**config.mk**
```make
export PLATFORM = ihp-sg13g2
export DESIGN_NAME = egcd_modinv_flat
export DESIGN_NICKNAME = d
export VERILOG_FILES = /design/src/rtl/egcd_pkg.sv /design/src/rtl/egcd_if.sv /design/src/rtl/egcd_divstep.sv /design/src/rtl/egcd_modinv.sv /design/src/flat_wrapper.sv
export SDC_FILE = /design/constraint.sdc
export NUM_CORES = 1
export LEC_CHECK = 0
export BUFFER_PORTS_ARGS = -buffer_cell sg13g2_buf_2
export CAP_MARGIN = 15
export CORE_MARGIN = 20
export CORE_UTILIZATION = 55
export DETAILED_ROUTE_END_ITERATION = 8
export PLACE_DENSITY = 0.79
export SLEW_MARGIN = 5
export SYNTH_ARGS = -nofsm -noshare
export SYNTH_HDL_FRONTEND = slang
export SYNTH_SLANG_ARGS = --single-unit
```
**constraint.sdc**
```tcl
create_clock -name clk -period 2.3 [get_ports clk]
set_clock_uncertainty 0.15 [all_clocks]
set_input_delay 0.115 -clock clk [delete_from_list [all_inputs] [get_ports clk]]
set_output_delay 0.115 -clock clk [all_outputs]
set_load 0.01 [all_outputs]
```
**src/rtl/egcd_pkg.sv**
```systemverilog
// Shared types and constants for the extended-Euclid / modular-inverse engine.
// Constant-time build selected by defining EGCD_CONST_TIME_EN.
package egcd_pkg;

  typedef enum logic [2:0] {
    ST_IDLE = 3'd0,
    ST_LOAD = 3'd1,
    ST_DIV  = 3'd2,
    ST_UPD  = 3'd3,
    ST_NORM = 3'd4,
    ST_DONE = 3'd5
  } egcd_state_e;

  localparam int DEF_WIDTH = 16;
  localparam int SW        = DEF_WIDTH + 2;
  localparam int BIT_W     = $clog2(DEF_WIDTH);

  // Worst-case Euclid step count (Fibonacci bound) plus one step for an a<b swap.
  function automatic int max_iter_default(input int w);
    return (3 * w) / 2 + 2;
  endfunction

endpackage

```
**src/rtl/egcd_if.sv**
```systemverilog
// Job interface of the extended-Euclid engine: request side (master) and engine side (slave).
// Handshake: start is sampled only while the engine is idle; the sampling edge captures
//   a, b and mode_inv. busy is high from the cycle after that edge until finish. finish is a
//   one-cycle pulse; results hold from the finish cycle until the next accepted start.
//   start during busy, or in the finish cycle, is ignored.
interface egcd_if #(
  parameter int WIDTH = 16,
  parameter int CNT_W = 16
);
  logic                    start;
  logic                    mode_inv;
  logic [WIDTH-1:0]        a;
  logic [WIDTH-1:0]        b;
  logic                    busy;
  logic                    finish;
  logic [WIDTH-1:0]        gcd;
  logic signed [WIDTH:0]   s;
  logic signed [WIDTH:0]   t;
  logic [WIDTH-1:0]        inv;
  logic                    inv_ok;
  logic                    err;
  logic [CNT_W-1:0]        cyc_cnt;

  modport master (
    output start, mode_inv, a, b,
    input  busy, finish, gcd, s, t, inv, inv_ok, err, cyc_cnt
  );

  modport slave (
    input  start, mode_inv, a, b,
    output busy, finish, gcd, s, t, inv, inv_ok, err, cyc_cnt
  );
endinterface

```
**src/rtl/egcd_divstep.sv**
```systemverilog
// One restoring-division bit slice: conditionally subtracts (r1,s1,t1) << bit from (r0,s0,t0).
// Purely combinational; the caller owns every register.
module egcd_divstep
  import egcd_pkg::*;
#(
  parameter int WIDTH = DEF_WIDTH,
  parameter int SW_W  = WIDTH + 2,
  parameter int BW    = $clog2(WIDTH)
) (
  input  logic [WIDTH-1:0]       i_r0,
  input  logic [WIDTH-1:0]       i_r1,
  input  logic signed [SW_W-1:0] i_s0,
  input  logic signed [SW_W-1:0] i_s1,
  input  logic signed [SW_W-1:0] i_t0,
  input  logic signed [SW_W-1:0] i_t1,
  input  logic [BW-1:0]          i_bit,
  output logic [WIDTH-1:0]       o_r0,
  output logic signed [SW_W-1:0] o_s0,
  output logic signed [SW_W-1:0] o_t0,
  output logic                   o_q
);

  // Double-width shift so a large divisor shifted left never wraps into a false match.
  logic [2*WIDTH-1:0] w_r1_sh;

  assign w_r1_sh = {{WIDTH{1'b0}}, i_r1} << i_bit;
  assign o_q     = ({{WIDTH{1'b0}}, i_r0} >= w_r1_sh);
  assign o_r0    = o_q ? (i_r0 - w_r1_sh[WIDTH-1:0]) : i_r0;
  assign o_s0    = o_q ? (i_s0 - (i_s1 <<< i_bit)) : i_s0;
  assign o_t0    = o_q ? (i_t0 - (i_t1 <<< i_bit)) : i_t0;

endmodule

```
**src/rtl/egcd_modinv.sv**
```systemverilog
// Iterative extended-Euclid engine: gcd, Bezout s/t, optional a^-1 mod b, cycle count.
// EGCD_CONST_TIME_EN: pad every job to MAX_ITER division steps for data-independent latency.
module egcd_modinv
  import egcd_pkg::*;
#(
  parameter int WIDTH    = DEF_WIDTH,
  parameter int MAX_ITER = max_iter_default(WIDTH),
  parameter int CNT_W    = 16
) (
  input  logic                           clk,
  input  logic                           rst_n,
  egcd_if.slave                          bus,
  output egcd_state_e                    o_dbg_state,
  output logic [$clog2(MAX_ITER+1):0]    o_dbg_step,
  output logic [WIDTH-1:0]               o_dbg_quot
);

  localparam int L_SW   = WIDTH + 2;
  localparam int L_BW   = $clog2(WIDTH);
  localparam int STEP_W = $clog2(MAX_ITER + 1) + 1;

  egcd_state_e             r_state;
  logic [WIDTH-1:0]        r_r0, r_r1, r_b;
  logic signed [L_SW-1:0]  r_s0, r_s1, r_t0, r_t1;
  logic                    r_mode, r_err;
  logic [L_BW-1:0]         r_bit;
  logic [STEP_W-1:0]       r_step;
  logic [WIDTH-1:0]        r_quot;
  logic                    r_busy, r_finish, r_inv_ok, r_err_o;
  logic [WIDTH-1:0]        r_gcd, r_inv;
  logic signed [WIDTH:0]   r_s, r_t;
  logic [CNT_W-1:0]        r_cyc;
`ifdef EGCD_CONST_TIME_EN
  logic                    r_dummy;
`endif

  logic [WIDTH-1:0]        w_r0_nxt;
  logic signed [L_SW-1:0]  w_s0_nxt, w_t0_nxt;
  logic                    w_q, w_live, w_inv_ok;
  logic [STEP_W-1:0]       w_step_inc;
  logic [WIDTH-1:0]        w_s_adj, w_inv;

  egcd_divstep #(.WIDTH(WIDTH), .SW_W(L_SW), .BW(L_BW)) u_divstep (
    .i_r0 (r_r0),
    .i_r1 (r_r1),
    .i_s0 (r_s0),
    .i_s1 (r_s1),
    .i_t0 (r_t0),
    .i_t1 (r_t1),
    .i_bit(r_bit),
    .o_r0 (w_r0_nxt),
    .o_s0 (w_s0_nxt),
    .o_t0 (w_t0_nxt),
    .o_q  (w_q)
  );

`ifdef EGCD_CONST_TIME_EN
  assign w_live = !r_dummy;
`else
  assign w_live = 1'b1;
`endif

  assign w_step_inc = r_step + STEP_W'(1);
  assign w_inv_ok   = r_mode && !r_err && (r_r0 == WIDTH'(1));
  // s lies in (-b, b), so the low WIDTH bits of s+b are already the normalised residue.
  assign w_s_adj    = r_s0[WIDTH-1:0] + r_b;
  assign w_inv      = !w_inv_ok ? '0 : (r_s0[L_SW-1] ? w_s_adj : r_s0[WIDTH-1:0]);

  always_ff @(posedge clk or negedge rst_n) begin
    if (!rst_n) begin
      r_state  <= ST_IDLE;
      r_r0     <= '0;
      r_r1     <= '0;
      r_b      <= '0;
      r_s0     <= '0;
      r_s1     <= '0;
      r_t0     <= '0;
      r_t1     <= '0;
      r_mode   <= 1'b0;
      r_err    <= 1'b0;
      r_bit    <= '0;
      r_step   <= '0;
      r_quot   <= '0;
      r_busy   <= 1'b0;
      r_finish <= 1'b0;
      r_gcd    <= '0;
      r_s      <= '0;
      r_t      <= '0;
      r_inv    <= '0;
      r_inv_ok <= 1'b0;
      r_err_o  <= 1'b0;
      r_cyc    <= '0;
`ifdef EGCD_CONST_TIME_EN
      r_dummy  <= 1'b0;
`endif
    end else begin
      r_finish <= 1'b0;
      if (r_busy && (r_cyc != {CNT_W{1'b1}})) r_cyc <= r_cyc + CNT_W'(1);
      case (r_state)
        ST_IDLE: begin
          if (bus.start) begin
            r_r0    <= bus.a;
            r_r1    <= bus.b;
            r_b     <= bus.b;
            r_s0    <= L_SW'(1);
            r_s1    <= '0;
            r_t0    <= '0;
            r_t1    <= L_SW'(1);
            r_mode  <= bus.mode_inv;
            r_err   <= (bus.a == '0) && (bus.b == '0);
            r_step  <= '0;
            r_cyc   <= '0;
            r_busy  <= 1'b1;
            r_state <= ST_LOAD;
          end
        end
        ST_LOAD: begin
          r_bit <= L_BW'(WIDTH - 1);
`ifdef EGCD_CONST_TIME_EN
          r_dummy <= (r_r1 == '0);
          r_state <= ST_DIV;
`else
          r_state <= (r_r1 == '0) ? ST_NORM : ST_DIV;
`endif
        end
        ST_DIV: begin
          if (w_live) begin
            r_r0 <= w_r0_nxt;
            r_s0 <= w_s0_nxt;
            r_t0 <= w_t0_nxt;
          end
          r_quot <= {r_quot[WIDTH-2:0], w_q};
          r_bit  <= r_bit - L_BW'(1);
          if (r_bit == '0) r_state <= ST_UPD;
        end
        ST_UPD: begin
          // r0 now holds the remainder: rotate rows so the remainder becomes the new divisor.
          if (w_live) begin
            r_r0 <= r_r1;
            r_s0 <= r_s1;
            r_t0 <= r_t1;
            r_r1 <= r_r0;
            r_s1 <= r_s0;
            r_t1 <= r_t0;
          end
          r_step <= w_step_inc;
          r_bit  <= L_BW'(WIDTH - 1);
`ifdef EGCD_CONST_TIME_EN
          if (w_live && (r_r0 == '0)) r_dummy <= 1'b1;
          r_state <= (w_step_inc == STEP_W'(MAX_ITER)) ? ST_NORM : ST_DIV;
`else
          r_state <= (r_r0 == '0) ? ST_NORM : ST_DIV;
`endif
        end
        ST_NORM: begin
          r_gcd    <= r_err ? '0 : r_r0;
          r_s      <= r_err ? '0 : r_s0[WIDTH:0];
          r_t      <= r_err ? '0 : r_t0[WIDTH:0];
          r_inv    <= w_inv;
          r_inv_ok <= w_inv_ok;
          r_err_o  <= r_err;
          r_busy   <= 1'b0;
          r_finish <= 1'b1;
          r_state  <= ST_DONE;
        end
        ST_DONE: r_state <= ST_IDLE;
        default: r_state <= ST_IDLE;
      endcase
    end
  end

`ifdef EGCD_CONST_TIME_EN
  // A live remainder at the last padded step means MAX_ITER is too small for this operand.
  always_ff @(posedge clk) begin
    if (rst_n && (r_state == ST_UPD) && w_live)
      assert (!((r_r0 != '0) && (w_step_inc == STEP_W'(MAX_ITER))));
  end
`endif

  assign bus.busy    = r_busy;
  assign bus.finish  = r_finish;
  assign bus.gcd     = r_gcd;
  assign bus.s       = r_s;
  assign bus.t       = r_t;
  assign bus.inv     = r_inv;
  assign bus.inv_ok  = r_inv_ok;
  assign bus.err     = r_err_o;
  assign bus.cyc_cnt = r_cyc;

  assign o_dbg_state = r_state;
  assign o_dbg_step  = r_step;
  assign o_dbg_quot  = r_quot;

endmodule

```
**src/flat_wrapper.sv**
```systemverilog
// flat-port wrapper written by rule: the top's interface ports become plain ports
module egcd_modinv_flat import egcd_pkg::*;
#(
  parameter int WIDTH    = DEF_WIDTH,
  parameter int MAX_ITER = max_iter_default(WIDTH),
  parameter int CNT_W    = 16
)
  (clk, rst_n, o_dbg_state, o_dbg_step, o_dbg_quot, bus_start, bus_mode_inv, bus_a, bus_b, bus_busy, bus_finish, bus_gcd, bus_s, bus_t, bus_inv, bus_inv_ok, bus_err, bus_cyc_cnt);
  egcd_if #(.WIDTH(WIDTH), .CNT_W(CNT_W)) bus_i ();
  input  logic clk;
  input  logic rst_n;
  output egcd_state_e o_dbg_state;
  output logic [$clog2(MAX_ITER+1):0] o_dbg_step;
  output logic [WIDTH-1:0] o_dbg_quot;
  input wire logic [$bits(bus_i.start)-1:0] bus_start;
  input wire logic [$bits(bus_i.mode_inv)-1:0] bus_mode_inv;
  input wire logic [$bits(bus_i.a)-1:0] bus_a;
  input wire logic [$bits(bus_i.b)-1:0] bus_b;
  output wire logic [$bits(bus_i.busy)-1:0] bus_busy;
  output wire logic [$bits(bus_i.finish)-1:0] bus_finish;
  output wire logic [$bits(bus_i.gcd)-1:0] bus_gcd;
  output wire logic [$bits(bus_i.s)-1:0] bus_s;
  output wire logic [$bits(bus_i.t)-1:0] bus_t;
  output wire logic [$bits(bus_i.inv)-1:0] bus_inv;
  output wire logic [$bits(bus_i.inv_ok)-1:0] bus_inv_ok;
  output wire logic [$bits(bus_i.err)-1:0] bus_err;
  output wire logic [$bits(bus_i.cyc_cnt)-1:0] bus_cyc_cnt;
  assign bus_i.start = bus_start;
  assign bus_i.mode_inv = bus_mode_inv;
  assign bus_i.a = bus_a;
  assign bus_i.b = bus_b;
  assign bus_busy = bus_i.busy;
  assign bus_finish = bus_i.finish;
  assign bus_gcd = bus_i.gcd;
  assign bus_s = bus_i.s;
  assign bus_t = bus_i.t;
  assign bus_inv = bus_i.inv;
  assign bus_inv_ok = bus_i.inv_ok;
  assign bus_err = bus_i.err;
  assign bus_cyc_cnt = bus_i.cyc_cnt;
  egcd_modinv #(.WIDTH(WIDTH), .MAX_ITER(MAX_ITER), .CNT_W(CNT_W)) u_core (.clk(clk), .rst_n(rst_n), .bus(bus_i), .o_dbg_state(o_dbg_state), .o_dbg_step(o_dbg_step), .o_dbg_quot(o_dbg_quot));
endmodule
```
======== Word level (Yosys, flattened, before mapping) ========
Cells that the tools add are included.
storage, ports and cells
  flip-flop bits (word level) ............. 237
  output and inout port bits .............. 111
  logic and storage cells ................. 95
operators by class
  add/sub/neg operators ................... 7
  magnitude comparators ................... 1
  equal/unequal tests ..................... 9
  shifts and indexed selects .............. 3
  mux-type cells .......................... 32
  reductions and logical operators ........ 21
operators by type and width
  operator                                        number
  2-to-1 mux 16 bit                               9
  case mux 18 bit (3 select lines)                2
  2-to-1 mux 18 bit                               4
  case mux 18 bit (2 select lines)                2
  logical NOT 16 bit                              4
  case mux 16 bit (3 select lines)                1
  <<< shifter 18 x 4 -> 18 bit                    2
  subtractor 18 bit                               2
  2-to-1 mux 17 bit                               2
  >= comparator 16 x 32 -> 1 bit                  1
  case mux 16 bit (2 select lines)                1
  left shift 16 x 4 -> 32 bit                     1
  adder 16 x 1 -> 16 bit, second input constant   1
  adder 16 bit                                    1
  == test 16 x 1 -> 1 bit, second input constant  1
  inequality test 16 bit, second input constant   1
  subtractor 16 bit                               1
  case mux 3 bit (5 select lines)                 1
  2-to-1 mux 3 bit                                4
  case mux 6 bit (2 select lines)                 1
  case mux 4 bit (2 select lines)                 1
  AND reduction 2 bit                             4
  adder 6 x 1 -> 6 bit, second input constant     1
  == test 3 x 2 -> 1 bit, second input constant   2
  16 further kinds                                23

======== Depth between registers and ports, before layout ========
Gate-level depths: netlist of the first run.
  depth in word-level cells ............... 5
  depth in mapped cells ................... 21

======== By module ========
A second synthesis of the first run with hierarchy kept.
second synthesis, totals
  cells, all modules ...................... 1,920
  area, all modules ....................... 29,436.3 µm²
by module, submodules not included
  module        instances  cells an instance  area an instance (µm²)  sequential area each (µm²)
  egcd_modinv   1          1,151              20,337.8                11,610.3
  egcd_divstep  1          769                9,098.5                 0.0

======== Worst setup path after synthesis of the first run ========
OpenSTA, ideal clock, no wires.
  kind .................................... register to register
  start point ............................. register u_core.r_bit[1]
  end point ............................... register u_core.r_s0[16]
  library setup time ...................... 0.121 ns
  data arrival time ....................... 2.191 ns
  data required time ...................... 2.029 ns
  slack ................................... -0.162 ns
  cell stages (with the launch flop) ...... 21
  buffers on the path ..................... 6
  clock period less this slack ............ 2.462 ns
  path through ............................ dfrbpq_1 > buf_8 > buf_8 > buf_8 > buf_16 > mux2_1 > mux2_1 > nor3_1 > a21oi_1 > nor3_1 > a21oi_1 > or3_1 > buf_1 > nor3_1 > nand3_1 > nand4_1 > a21oi_1 > buf_8 > or4_1 > mux2_1 > nand4_1
on the way
  word-level cells in the longest chain between the ends .. 4
  elaborated cells on any way between the ends .. 8
  those cells by class .................... add/sub (1); order compare (1); eq/ne (1); shift (2); mux (2); reduce/logical (1)
RTL lines
  item                                                                                      RTL line                                text
  start: declaration                                                                        egcd_modinv.sv:26                       logic [L_BW-1:0] r_bit;
  start signal: assignment                                                                  egcd_modinv.sv:118                      r_bit <= L_BW'(WIDTH - 1);
  start signal: assignment                                                                  egcd_modinv.sv:133                      r_bit <= r_bit - L_BW'(1);
  start signal: assignment                                                                  egcd_modinv.sv:147                      r_bit <= L_BW'(WIDTH - 1);
  left shift 16 x 4 -> 32 bit / <<< shifter 18 x 4 -> 18 bit (equally long branches)        egcd_divstep.sv:26, egcd_divstep.sv:29
  >= comparator 16 x 32 -> 1 bit / subtractor 18 bit (equally long branches)                egcd_divstep.sv:27, egcd_divstep.sv:29
  inequality test 2 bit (no line) / 2-to-1 mux 18 bit (equally long branches)               n/a
  AND reduction 3 bit (no line) / case mux 18 bit (3 select lines) (equally long branches)  n/a
  end signal: assignment                                                                    egcd_modinv.sv:129                      r_s0 <= w_s0_nxt;
  end signal: assignment                                                                    egcd_modinv.sv:140                      r_s0 <= r_s1;
  end: declaration                                                                          egcd_modinv.sv:24                       logic signed [L_SW-1:0] r_s0, r_s1, r_t0, r_t1;
Several ways; a longest one is shown, not always the timed one. The select of a mux whose other input is x is not followed.
A chain may end at the register's enable or synchronous reset.

======== Final worst setup path of the first run ========
  start point ............................. register u_core.r_bit[0]
  end point ............................... register u_core.r_r0[7]
on the way
  word-level cells in the longest chain between the ends .. 4
  elaborated cells on any way between the ends .. 7
  those cells by class .................... add/sub (1); order compare (1); eq/ne (1); shift (1); mux (2); reduce/logical (1)
RTL lines
  item                                                                                      RTL line                                text
  left shift 16 x 4 -> 32 bit (*)                                                           egcd_divstep.sv:26                      assign w_r1_sh = {{WIDTH{1'b0}}, i_r1} << i_bit;
  >= comparator 16 x 32 -> 1 bit / subtractor 16 bit (equally long branches)                egcd_divstep.sv:27, egcd_divstep.sv:28
  inequality test 2 bit (no line) / 2-to-1 mux 16 bit (equally long branches)               n/a
  AND reduction 3 bit (no line) / case mux 16 bit (3 select lines) (equally long branches)  n/a
  end signal: assignment                                                                    egcd_modinv.sv:102                      r_r0 <= bus.a;
  end signal: assignment                                                                    egcd_modinv.sv:128                      r_r0 <= w_r0_nxt;
  end signal: assignment                                                                    egcd_modinv.sv:139                      r_r0 <= r_r1;
  end: declaration                                                                          egcd_modinv.sv:23                       logic [WIDTH-1:0] r_r0, r_r1, r_b;
Mark *: on every way between the ends. The rest lies on a longest branch, timed or not. The select of a mux whose other input is x is not followed.

==> results.cfg, run 1 <==
[clock_tree]
numCtsBuffers = 39
tritoncts = built
cts-root-buf = buf_8
cts_sinks = 235
cts_max_path_buffers = 3
htree_levels = 3
cts.clk_slew.worst_paths_ns = 0.03
worstSkewPairLatency_ns = 0.30

[global_route]
grt_usage_pct = 13.5
overflow = 0
grt_pass1_vias = 16768
grt_max_degree = 9
grt_pass1_wl_mm = 118
antenna_found_initial = 0

[placed_design]
dpl_worst_slack_ns = -0.718
gp_congestion = 0.525
io_buffers = 146
hpwlAfterDp_mm = 60.5
placed_area_um2 = 33300

[floorplan]
io_pins = 147
nWellTaps = 0
coreArea_um2 = 52600
num_rows = 60
die_y_um = 272
dieArea_um2 = 74000
die_w_um = 272
initial_core_util_pct = 56.3

[route]
wl_metal3_mm = 34.4
vias = 17831
antenna_left = 0
drc = 0
wirelength_mm = 79.4
drtIter0Drc = 1335
wl_per_cell_um = 30.1
wl_metal4_mm = 7.96
first_pass_iters = 7
wirelength_metal2_mm = 37.0
avgViaCountPerCell = 6.76

[timing]
finalMaxSlewViolations = 0
drv_fanout = 0
hold_viol = 0
maxSlewHeadroom_pct = 76.2
timing.final.crit_period_ns = 2.77
period_share_pct = 120
worstMarginPinSlew_ns = 0.596
fmax_mhz = 361
setup_viol = 56
rsz0062_at_grt = yes
hold_ws_ns = 0.111
setup_ws_ns = -0.468
finalSetupTns_ns = -21.02

[final_layout]
antenna_cells = 0
finalNetCount = 2671
drive_above_1_share_pct = 14.1
fin_area_um2 = 37000
final_cell_mix = 520 x buf_1, 229 x dfrbpq_1, 203 x buf_2, 200 x nand2_1, 199 x o21ai_1
areaGrowthSynthToFinish_pct = 24.8
final_common_cell = buf_1

[power_and_ir_drop]
p_switching_uw = 11100
p_leak_uw = 1.28
clkPwrFrac_pct = 12.4
peakVddDrop_v = 0.0310
p_int_uw = 18500
comb_power_share_pct = 58.8
p_sw_share_pct = 37.5
seq_power_share_pct = 28.8
p_per_area_nw_per_um2 = 799

[setup_path]
ff2ff_setup_slack_ns = -0.47
cp-end-kind = register
worstPathArrival_ns = 2.79
r2r_start = u_core.r_bit[0]$_DFFE_PN0P_
r2r_end = u_core.r_r0[7]$_DFFE_PN0P_
startpoint_type = register
crit_required_ns = 2.33
reg2reg_depth = 18
path_class = register to register
critPathMaxFanout = 8

[hold_path]
worstHoldPathType = input port to asynchronous set/reset pin

[yosys]
syn-num-nets = 2075
synth_seq_cells = 235
syn_area_um2 = 29600
synth_area_per_cell_um2 = 14.5
ys_seq_area_share_pct = 38.9
ys_types = 39
synthCells = 2039
yosys_warnings = 1

[run_status]
violations = negative setup slack
outcome = finished with violations

[run]
maxCapViolCount = 0
layer usage:
metal	up-vias	share of wire [%]	GRT usage (%)
Metal1	8346	-	-
Metal2	8272	47	33.0
Metal3	1196	43	21.1
Metal4	17	10	1.30
Metal5	-	0.12	0
power by group through the flow:
| stage | Sequential, uW | Clock [uW] | Combinational, uW |
|---|---|---|---|
| 6_report | 8510 | 3660 | 17400 |
| 3_3_place_gp | 8440 | 0 | 13800 |
| 3_5_place_dp | 8480 | 0 | 14400 |
| 4_1_cts | 8460 | 3620 | 16200 |
| 5_1_grt | 8610 | 3770 | 18500 |
| 2_1_floorplan | 7770 | 0 | 10500 |
synth_stat cells (all sizes together):
cell,count,area (um2)
nand4,24,261
nand3b,10,127
or2,18,163
and2,41,372
nor4,28,327
inv,103,568
mux4,15,572
o21ai,199,1810
nor2b,30,276
nand2,208,1510
nor3,78,715
nand2b,60,550
xor2,19,276
buf,256,2270
a22oi,90,976
or3,4,50.8
a21o,54,686
mux2,135,2450
and4,1,14.5
a221oi,19,276
dfrbpq,235,11500
nand3,55,499
or4,2,29.0
a21oi,115,1050
xnor2,65,943
and3,12,152
nor2,163,1180
final cells by class:
type / count / area, um2
Clock buffer: 42 / 1710
Sequential cell: 235 / 11500
Fill cell: 2316 / 15600
Multi-Input combinational cell: 1445 / 15600
Inverter: 103 / 575
Timing Repair Buffer: 811 / 7580
repair_timing:
action,4_1_cts,5_1_grt
resized for setup,83,40
endpoints found under the setup margin,56,59
hold buffers,34,0
hold endpoints to repair,51,0
cloned,0,0
pin swaps,73,65
setup buffers,45,40
kinds of logic after synthesis:
logic type | after synthesis | synth area share, %
AO/OA/AOI/OAI | 477 | 16.2
flip-flops | 235 | 38.9
multiplexers | 150 | 10.2
XOR/XNOR | 84 | 4.12
buffers and inverters | 359 | 9.58
AND/OR/NAND/NOR | 734 | 21.0
sequential cells by signal (all words and copies together) (netlist names), 3 cells and up:
signal / cells
u_core.r_t1: 17
u_core.bus.t: 17
u_core.r_s0: 18
u_core.bus.inv: 16
u_core.r_t0: 17
u_core.r_r0: 16
u_core.bus.cyc_cnt: 16
u_core.bus.gcd: 16
u_core.r_b: 16
u_core.o_dbg_step: 6
u_core.r_s1: 18
u_core.o_dbg_state: 3
u_core.o_dbg_quot: 16
u_core.r_bit: 4
u_core.r_r1: 16
u_core.bus.s: 17
worst max path at each step:
| stage | startpoint | end | slack (ns) | cells past startpoint |
|---|---|---|---|---|
| after floorplan | u_core.r_bit[1]$_DFFE_PN0P_ | u_core.r_t0[15]$_DFFE_PN0P_ | -0.10 | 17 |
| after global placement | u_core.r_bit[1]$_DFFE_PN0P_ | u_core.r_s0[16]$_DFFE_PN0P_ | -0.31 | 17 |
| after detailed placement | u_core.r_bit[0]$_DFFE_PN0P_ | u_core.r_s0[16]$_DFFE_PN0P_ | -0.72 | 18 |
| after CTS | u_core.r_bit[0]$_DFFE_PN0P_ | u_core.r_t0[10]$_DFFE_PN0P_ | -0.33 | 17 |
| after global routing | u_core.r_bit[1]$_DFFE_PN0P_ | u_core.r_r0[15]$_DFFE_PN0P_ | -0.58 | 19 |
| final | u_core.r_bit[0]$_DFFE_PN0P_ | u_core.r_r0[7]$_DFFE_PN0P_ | -0.47 | 18 |
worst max-delay path, stage by stage, from the launching register on:
cell	delay (ns)
dfrbpq_2	0.19
buf_8	0.09
buf_16	0.08
mux2_1	0.15
nand3_1	0.14
a21o_1	0.20
nor4_2	0.19
nor4_2	0.10
o21ai_1	0.13
buf_1	0.10
nand3_1	0.16
nand3_1	0.11
nand4_1	0.22
buf_1	0.13
nand2_2	0.06
nand2b_2	0.10
buf_8	0.12
o21ai_1	0.07
a21o_1	0.15
metrics by stage:
step,instances,utilization [%],total power (uW)
final,2636,70.3,29500
after floorplan,2039,-,18300
after global placement,2485,63.4,22200
after detailed placement,2487,63.4,22900
after global routing,2636,70.3,30900
after CTS,2603,69.4,28300
Power figures use the tool's default switching activity.
==> run 2: changes to the inputs <==
--- a/config.mk
+++ b/config.mk
@@ -8,9 +8,8 @@
 export BUFFER_PORTS_ARGS = -buffer_cell sg13g2_buf_2
 export CAP_MARGIN = 15
 export CORE_MARGIN = 20
-export CORE_UTILIZATION = 55
+export CORE_UTILIZATION = 43
 export DETAILED_ROUTE_END_ITERATION = 8
-export PLACE_DENSITY = 0.79
 export SLEW_MARGIN = 5
 export SYNTH_ARGS = -nofsm -noshare
 export SYNTH_HDL_FRONTEND = slang
==> results.cfg, run 2 (same netlist as run 1, synthesis figures left out) <==
[setup_path]
critPathLaunch = u_core.r_bit[0]$_DFFE_PN0P_
path_class = register to register
r2r_start = u_core.r_bit[0]$_DFFE_PN0P_
worstPathArrival_ns = 2.75
reg2reg_depth = 19
crit_end = u_core.r_t0[16]$_DFFE_PN0P_
critPathMaxFanout = 8
ff2ff_setup_slack_ns = -0.41
crit_required_ns = 2.34
startpoint_type = register
cp-end-kind = register
r2r_end = u_core.r_t0[16]$_DFFE_PN0P_

[power_and_ir_drop]
p_per_area_nw_per_um2 = 793
totalPowerFinal_uw = 29700
p_leak_uw = 2.12
peakVddDrop_v = 0.0159

[global_route]
antenna_found_initial = 0
grt_pass1_vias = 16519
grt_usage_pct = 10.8
overflow = 0
grt_pass1_wl_mm = 118
grt_max_degree = 9

[route]
drtIter0Drc = 1063
first_pass_iters = 4
avgViaCountPerCell = 6.39
vias = 16998
wl_per_cell_um = 29.8
wirelength_mm = 79.3
drc = 0
wl_metal4_mm = 4.51
wirelength_metal2_mm = 37.4
wl_metal3_mm = 37.1
antenna_left = 0
topRoutingLayerUsed = Metal5

[floorplan]
dieArea_um2 = 91500
die_w_um = 302
io_pins = 147
nWellTaps = 0
die_y_um = 302
num_rows = 68
initial_core_util_pct = 44.0
coreArea_um2 = 67400

[hold_path]
worstHoldPathType = input port to register
worstHoldPathCells = 4

[timing]
maxSlewHeadroom_pct = 78.8
finalMaxSlewViolations = 0
setup_viol = 56
hold_ws_ns = 0.0262
rsz0062_at_grt = yes
fmax_mhz = 370
drv_fanout = 0
hold_viol = 0
timing.final.crit_period_ns = 2.71
period_share_pct = 118
setup_ws_ns = -0.406
worstMarginPinSlew_ns = 0.531

[final_layout]
areaGrowthSynthToFinish_pct = 26.4
final_common_cell = buf_1
biggestRegsByFlops = u_core.r_s0 (18), u_core.r_s1 (18)
final_cell_mix = 536 x buf_1, 231 x dfrbpq_1, 207 x buf_2, 199 x o21ai_1, 197 x nand2_1
drive_above_1_share_pct = 15.0
fillers = 3743
multi_input_area_um2 = 15700
antenna_cells = 0
finalNetCount = 2694
seqCellArea_um2 = 11500

[placed_design]
gp_congestion = 0.571
hpwlAfterDp_mm = 61.0
io_buffers = 146

[clock_tree]
cts_max_path_buffers = 3
htree_levels = 3
worstSkewPairLatency_ns = 0.31
cts.clk_slew.worst_paths_ns = 0.03
cts-root-buf = buf_8
tritoncts = built
cts_sinks = 235
numCtsBuffers = 39

[run]
maxCapViolCount = 0

[run_status]
violations = negative setup slack
outcome = finished with violations
## run 2: final cells by class
type                    count  area share [%]
inverters                 103            1.53
flip-flops and latches    235            30.8
repair buffers            834            21.3
multi-input cells        1445            41.8
clock buffers              42            4.56
## run 2: how the worst min path moves through the flow
stage	end	startpoint
floorplan	u_core.bus.busy$_DFFE_PN0P_	rst_n
global placement	u_core.bus.t[6]$_DFFE_PN0P_	u_core.bus.t[6]$_DFFE_PN0P_
finish	u_core.r_r0[7]$_DFFE_PN0P_	bus_a[7]
detailed placement	u_core.bus.inv[3]$_DFFE_PN0P_	u_core.bus.inv[3]$_DFFE_PN0P_
global route	u_core.r_r0[7]$_DFFE_PN0P_	bus_a[7]
CTS	u_core.r_r0[7]$_DFFE_PN0P_	bus_a[7]
## run 2: repair_timing
action	in CTS	in global routing
pin swaps	85	63
setup buffers	93	24
gates resized for setup	74	77
hold buffers	32	0
setup endpoints to repair	57	58
hold endpoints to repair	49	0
## run 2: report_power, final
group | switching, uW | total [uW] | internal, uW
Clock | 1260 | 3630 | 2370
Combinational | 8530 | 17600 | 9090
Sequential | 1040 | 8440 | 7390
Total | 10800 | 29700 | 18900
## run 2: layer usage
| metal | vias to the layer above | track usage, % |
|---|---|---|
| Metal3 | 706 | 18.4 |
| Metal2 | 7879 | 24.9 |
| Metal4 | 21 | 0.672 |
| Metal5 | - | 0.0778 |
| Metal1 | 8392 | - |
## run 2: critical path, cell delays in order (launching register included)
cell and delay, ns:
dfrbpq_2 0.21, buf_16 0.10, buf_16 0.07, mux4_1 0.25, mux2_1 0.15, a22oi_1 0.12
a22oi_1 0.12, buf_1 0.10, nand2b_1 0.09, buf_1 0.09, nor3_2 0.08, nand3_1 0.16
nand3_1 0.10, nand4_1 0.20, a21oi_2 0.16, buf_8 0.13, buf_16 0.08, a22oi_1 0.06
o21ai_1 0.06, or2_1 0.10
## run 2: per-stage QoR
step	TNS, ns	area [um2]	utilization [%]	setup WS [ns]	instances
after global routing	-25.32	37500	55.6	-0.546	2659
final	-18.48	37500	55.6	-0.406	2659
after floorplan	-0.353	29900	-	-0.102	2039
after global placement	-16.90	33300	49.4	-0.378	2480
after detailed placement	-21.73	33300	49.4	-0.463	2480
after CTS	-10.47	36700	54.5	-0.248	2642
==> run 3: changes to the inputs <==
--- a/config.mk
+++ b/config.mk
@@ -13,4 +13,5 @@
 export SLEW_MARGIN = 5
 export SYNTH_ARGS = -nofsm -noshare
 export SYNTH_HDL_FRONTEND = slang
+export SYNTH_HIERARCHICAL = 1
 export SYNTH_SLANG_ARGS = --single-unit
==> constraint.sdc (replaced) <==
create_clock -name clk -period 2.75 [get_ports clk]
set_clock_uncertainty 0.15 [all_clocks]
set_input_delay 0.1375 -clock clk [delete_from_list [all_inputs] [get_ports clk]]
set_output_delay 0.1375 -clock clk [all_outputs]
set_load 0.01 [all_outputs]
==> results.cfg, run 3 <==
[setup_path]
timing.critical_path.slowest_cell_delay_ns = 0.21
ff2ff_setup_slack_ns = -0.42
slowest_stage = dfrbpq_2
r2r_start = u_core/r_bit[0]$_DFFE_PN0P_
critPathMaxFanout = 5
critPathLaunch = u_core/r_bit[0]$_DFFE_PN0P_
path_class = register to register
crit_path_frequent_cell = buf_1
worstPathArrival_ns = 3.20
crit_required_ns = 2.79
cp-end-kind = register
startpoint_type = register

[clock_tree]
cts_sinks = 235
cts.clk_slew.worst_paths_ns = 0.03
cts-root-buf = buf_8
tritoncts = built
numCtsBuffers = 39
cts_max_path_buffers = 3
worstSkewPairLatency_ns = 0.30
htree_levels = 3

[final_layout]
fillers = 3678
antenna_cells = 0
drive_above_1_share_pct = 14.6
final_cell_mix = 481 x buf_1, 233 x dfrbpq_1, 229 x nand2_1, 189 x buf_2, 149 x o21ai_1
finalNetCount = 2569
biggestRegsByFlops = u_core/r_s0 (18), u_core/r_s1 (18)
instances_no_fill = 2534
final_common_cell = buf_1
areaGrowthSynthToFinish_pct = 25.2

[timing]
timing.final.crit_period_ns = 3.17
rsz0062_at_grt = yes
period_share_pct = 115
maxSlewHeadroom_pct = 83.1
worstMarginPinSlew_ns = 0.425
setup_ws_ns = -0.417
fmax_mhz = 316
drv_fanout = 0
setup_viol = 52
hold_viol = 0
finalMaxSlewViolations = 0

[power_and_ir_drop]
p_switching_uw = 5350
p_leak_uw = 2.13
p_sw_share_pct = 32.2
comb_power_share_pct = 43.9
seq_power_share_pct = 37.8
clkPwrFrac_pct = 18.3
peakVddDrop_v = 0.00871
p_per_area_nw_per_um2 = 456
p_int_uw = 11300

[global_route]
grt_pass1_wl_mm = 110
antenna_found_initial = 0
overflow = 0
grt_usage_pct = 10.3
grt_max_degree = 9
grt_pass1_vias = 15901

[yosys]
synth_area_per_cell_um2 = 15.4
syn_area_um2 = 29100
synthCells = 1895
syn-num-nets = 1931
yosys_warnings = 5

[placed_design]
dpl_worst_slack_ns = -0.543
hpwlAfterDp_mm = 55.7
dp_cells = 2367
io_buffers = 146
gp_congestion = 0.507

[route]
wirelength_mm = 72.3
antenna_left = 0
wl_metal3_mm = 30.7
wl_per_cell_um = 28.5
wl_metal4_mm = 4.55
avgViaCountPerCell = 6.34
drc = 0
wirelength_metal2_mm = 37.1
first_pass_iters = 5
vias = 16071
drtIter0Drc = 1073

[floorplan]
dieArea_um2 = 90100
die_w_um = 300
initial_core_util_pct = 43.6
num_rows = 68
die_y_um = 300
coreArea_um2 = 66700
nWellTaps = 0
io_pins = 147

[hold_path]
worstHoldPathType = input port to asynchronous set/reset pin

[run_status]
outcome = finished with violations
violations = negative setup slack

[run]
maxCapViolCount = 0
## run 3: timing repair
action	4_1_cts	5_1_grt
endpoints found under the setup margin	52	52
setup buffers	77	27
gates resized for setup	87	39
hold buffers	34	0
hold endpoints to repair	50	0
pin swaps	102	46
## run 3: worst paths after layout
kind | endpoint | cells after the start
worst max-delay path | u_core/r_s0[3]$_DFFE_PN0P_ | 31
worst min-delay path | u_core/bus.cyc_cnt[6]$_DFF_PN0_ | 2
worst max register to register | u_core/r_s0[3]$_DFFE_PN0P_ | 31
worst min register to register | u_core/bus.s[16]$_DFFE_PN0P_ | 2
max in group asynchronous | u_core/bus.s[8]$_DFFE_PN0P_ | 5
min in group clk | u_core/bus.s[16]$_DFFE_PN0P_ | 2
## run 3: cell type report
cell class	instances	area, um2	area share [%]
clock buffers	42	1710	4.69
inverters	133	735	2.02
multi-input cells	1383	15700	43.1
flip-flops and latches	235	11500	31.6
repair buffers	741	6780	18.6
## run 3: power by group through the flow
stage                     Sequential (uW)  Clock, uW  Combinational (uW)
after floorplan                      6160          0                4630
final                                6280       3050                7290
after global placement               6300          0                6310
after CTS                            6290       3060                6970
after detailed placement             6320          0                6460
after global routing                 6370       3190                7880
## run 3: metrics by stage
step	util [%]	cell area, um2	power [uW]	hold WS (ns)	setup TNS (ns)
2_1_floorplan	-	29200	10800	0.0845	-0.252
3_3_place_gp	49.0	32700	12600	0.123	-9.02
3_5_place_dp	49.0	32700	12800	0.125	-19.27
4_1_cts	54.1	36100	16300	0.0914	-8.78
5_1_grt	54.6	36500	17400	0.0991	-27.00
6_report	54.6	36500	16600	0.115	-16.90
## run 3: worst max-delay path: cells and delay by family (launching register included)
kind / cells / cell delay, ns
flops: 1 / 0.21
simple gates: 1 / 0.13
compound gates: 4 / 0.47
mux: 1 / 0.17
buf+inv: 23 / 1.66
xor+xnor: 2 / 0.24
## run 3: per-layer routing
| metal | track usage, % | part of all wire, % | up-vias |
|---|---|---|---|
| Metal1 | - | - | 8016 |
| Metal2 | 25.8 | 51 | 7455 |
| Metal3 | 15.7 | 42 | 596 |
| Metal4 | 0.696 | 6.3 | 4 |
| Metal5 | 0 | 0.0083 | - |
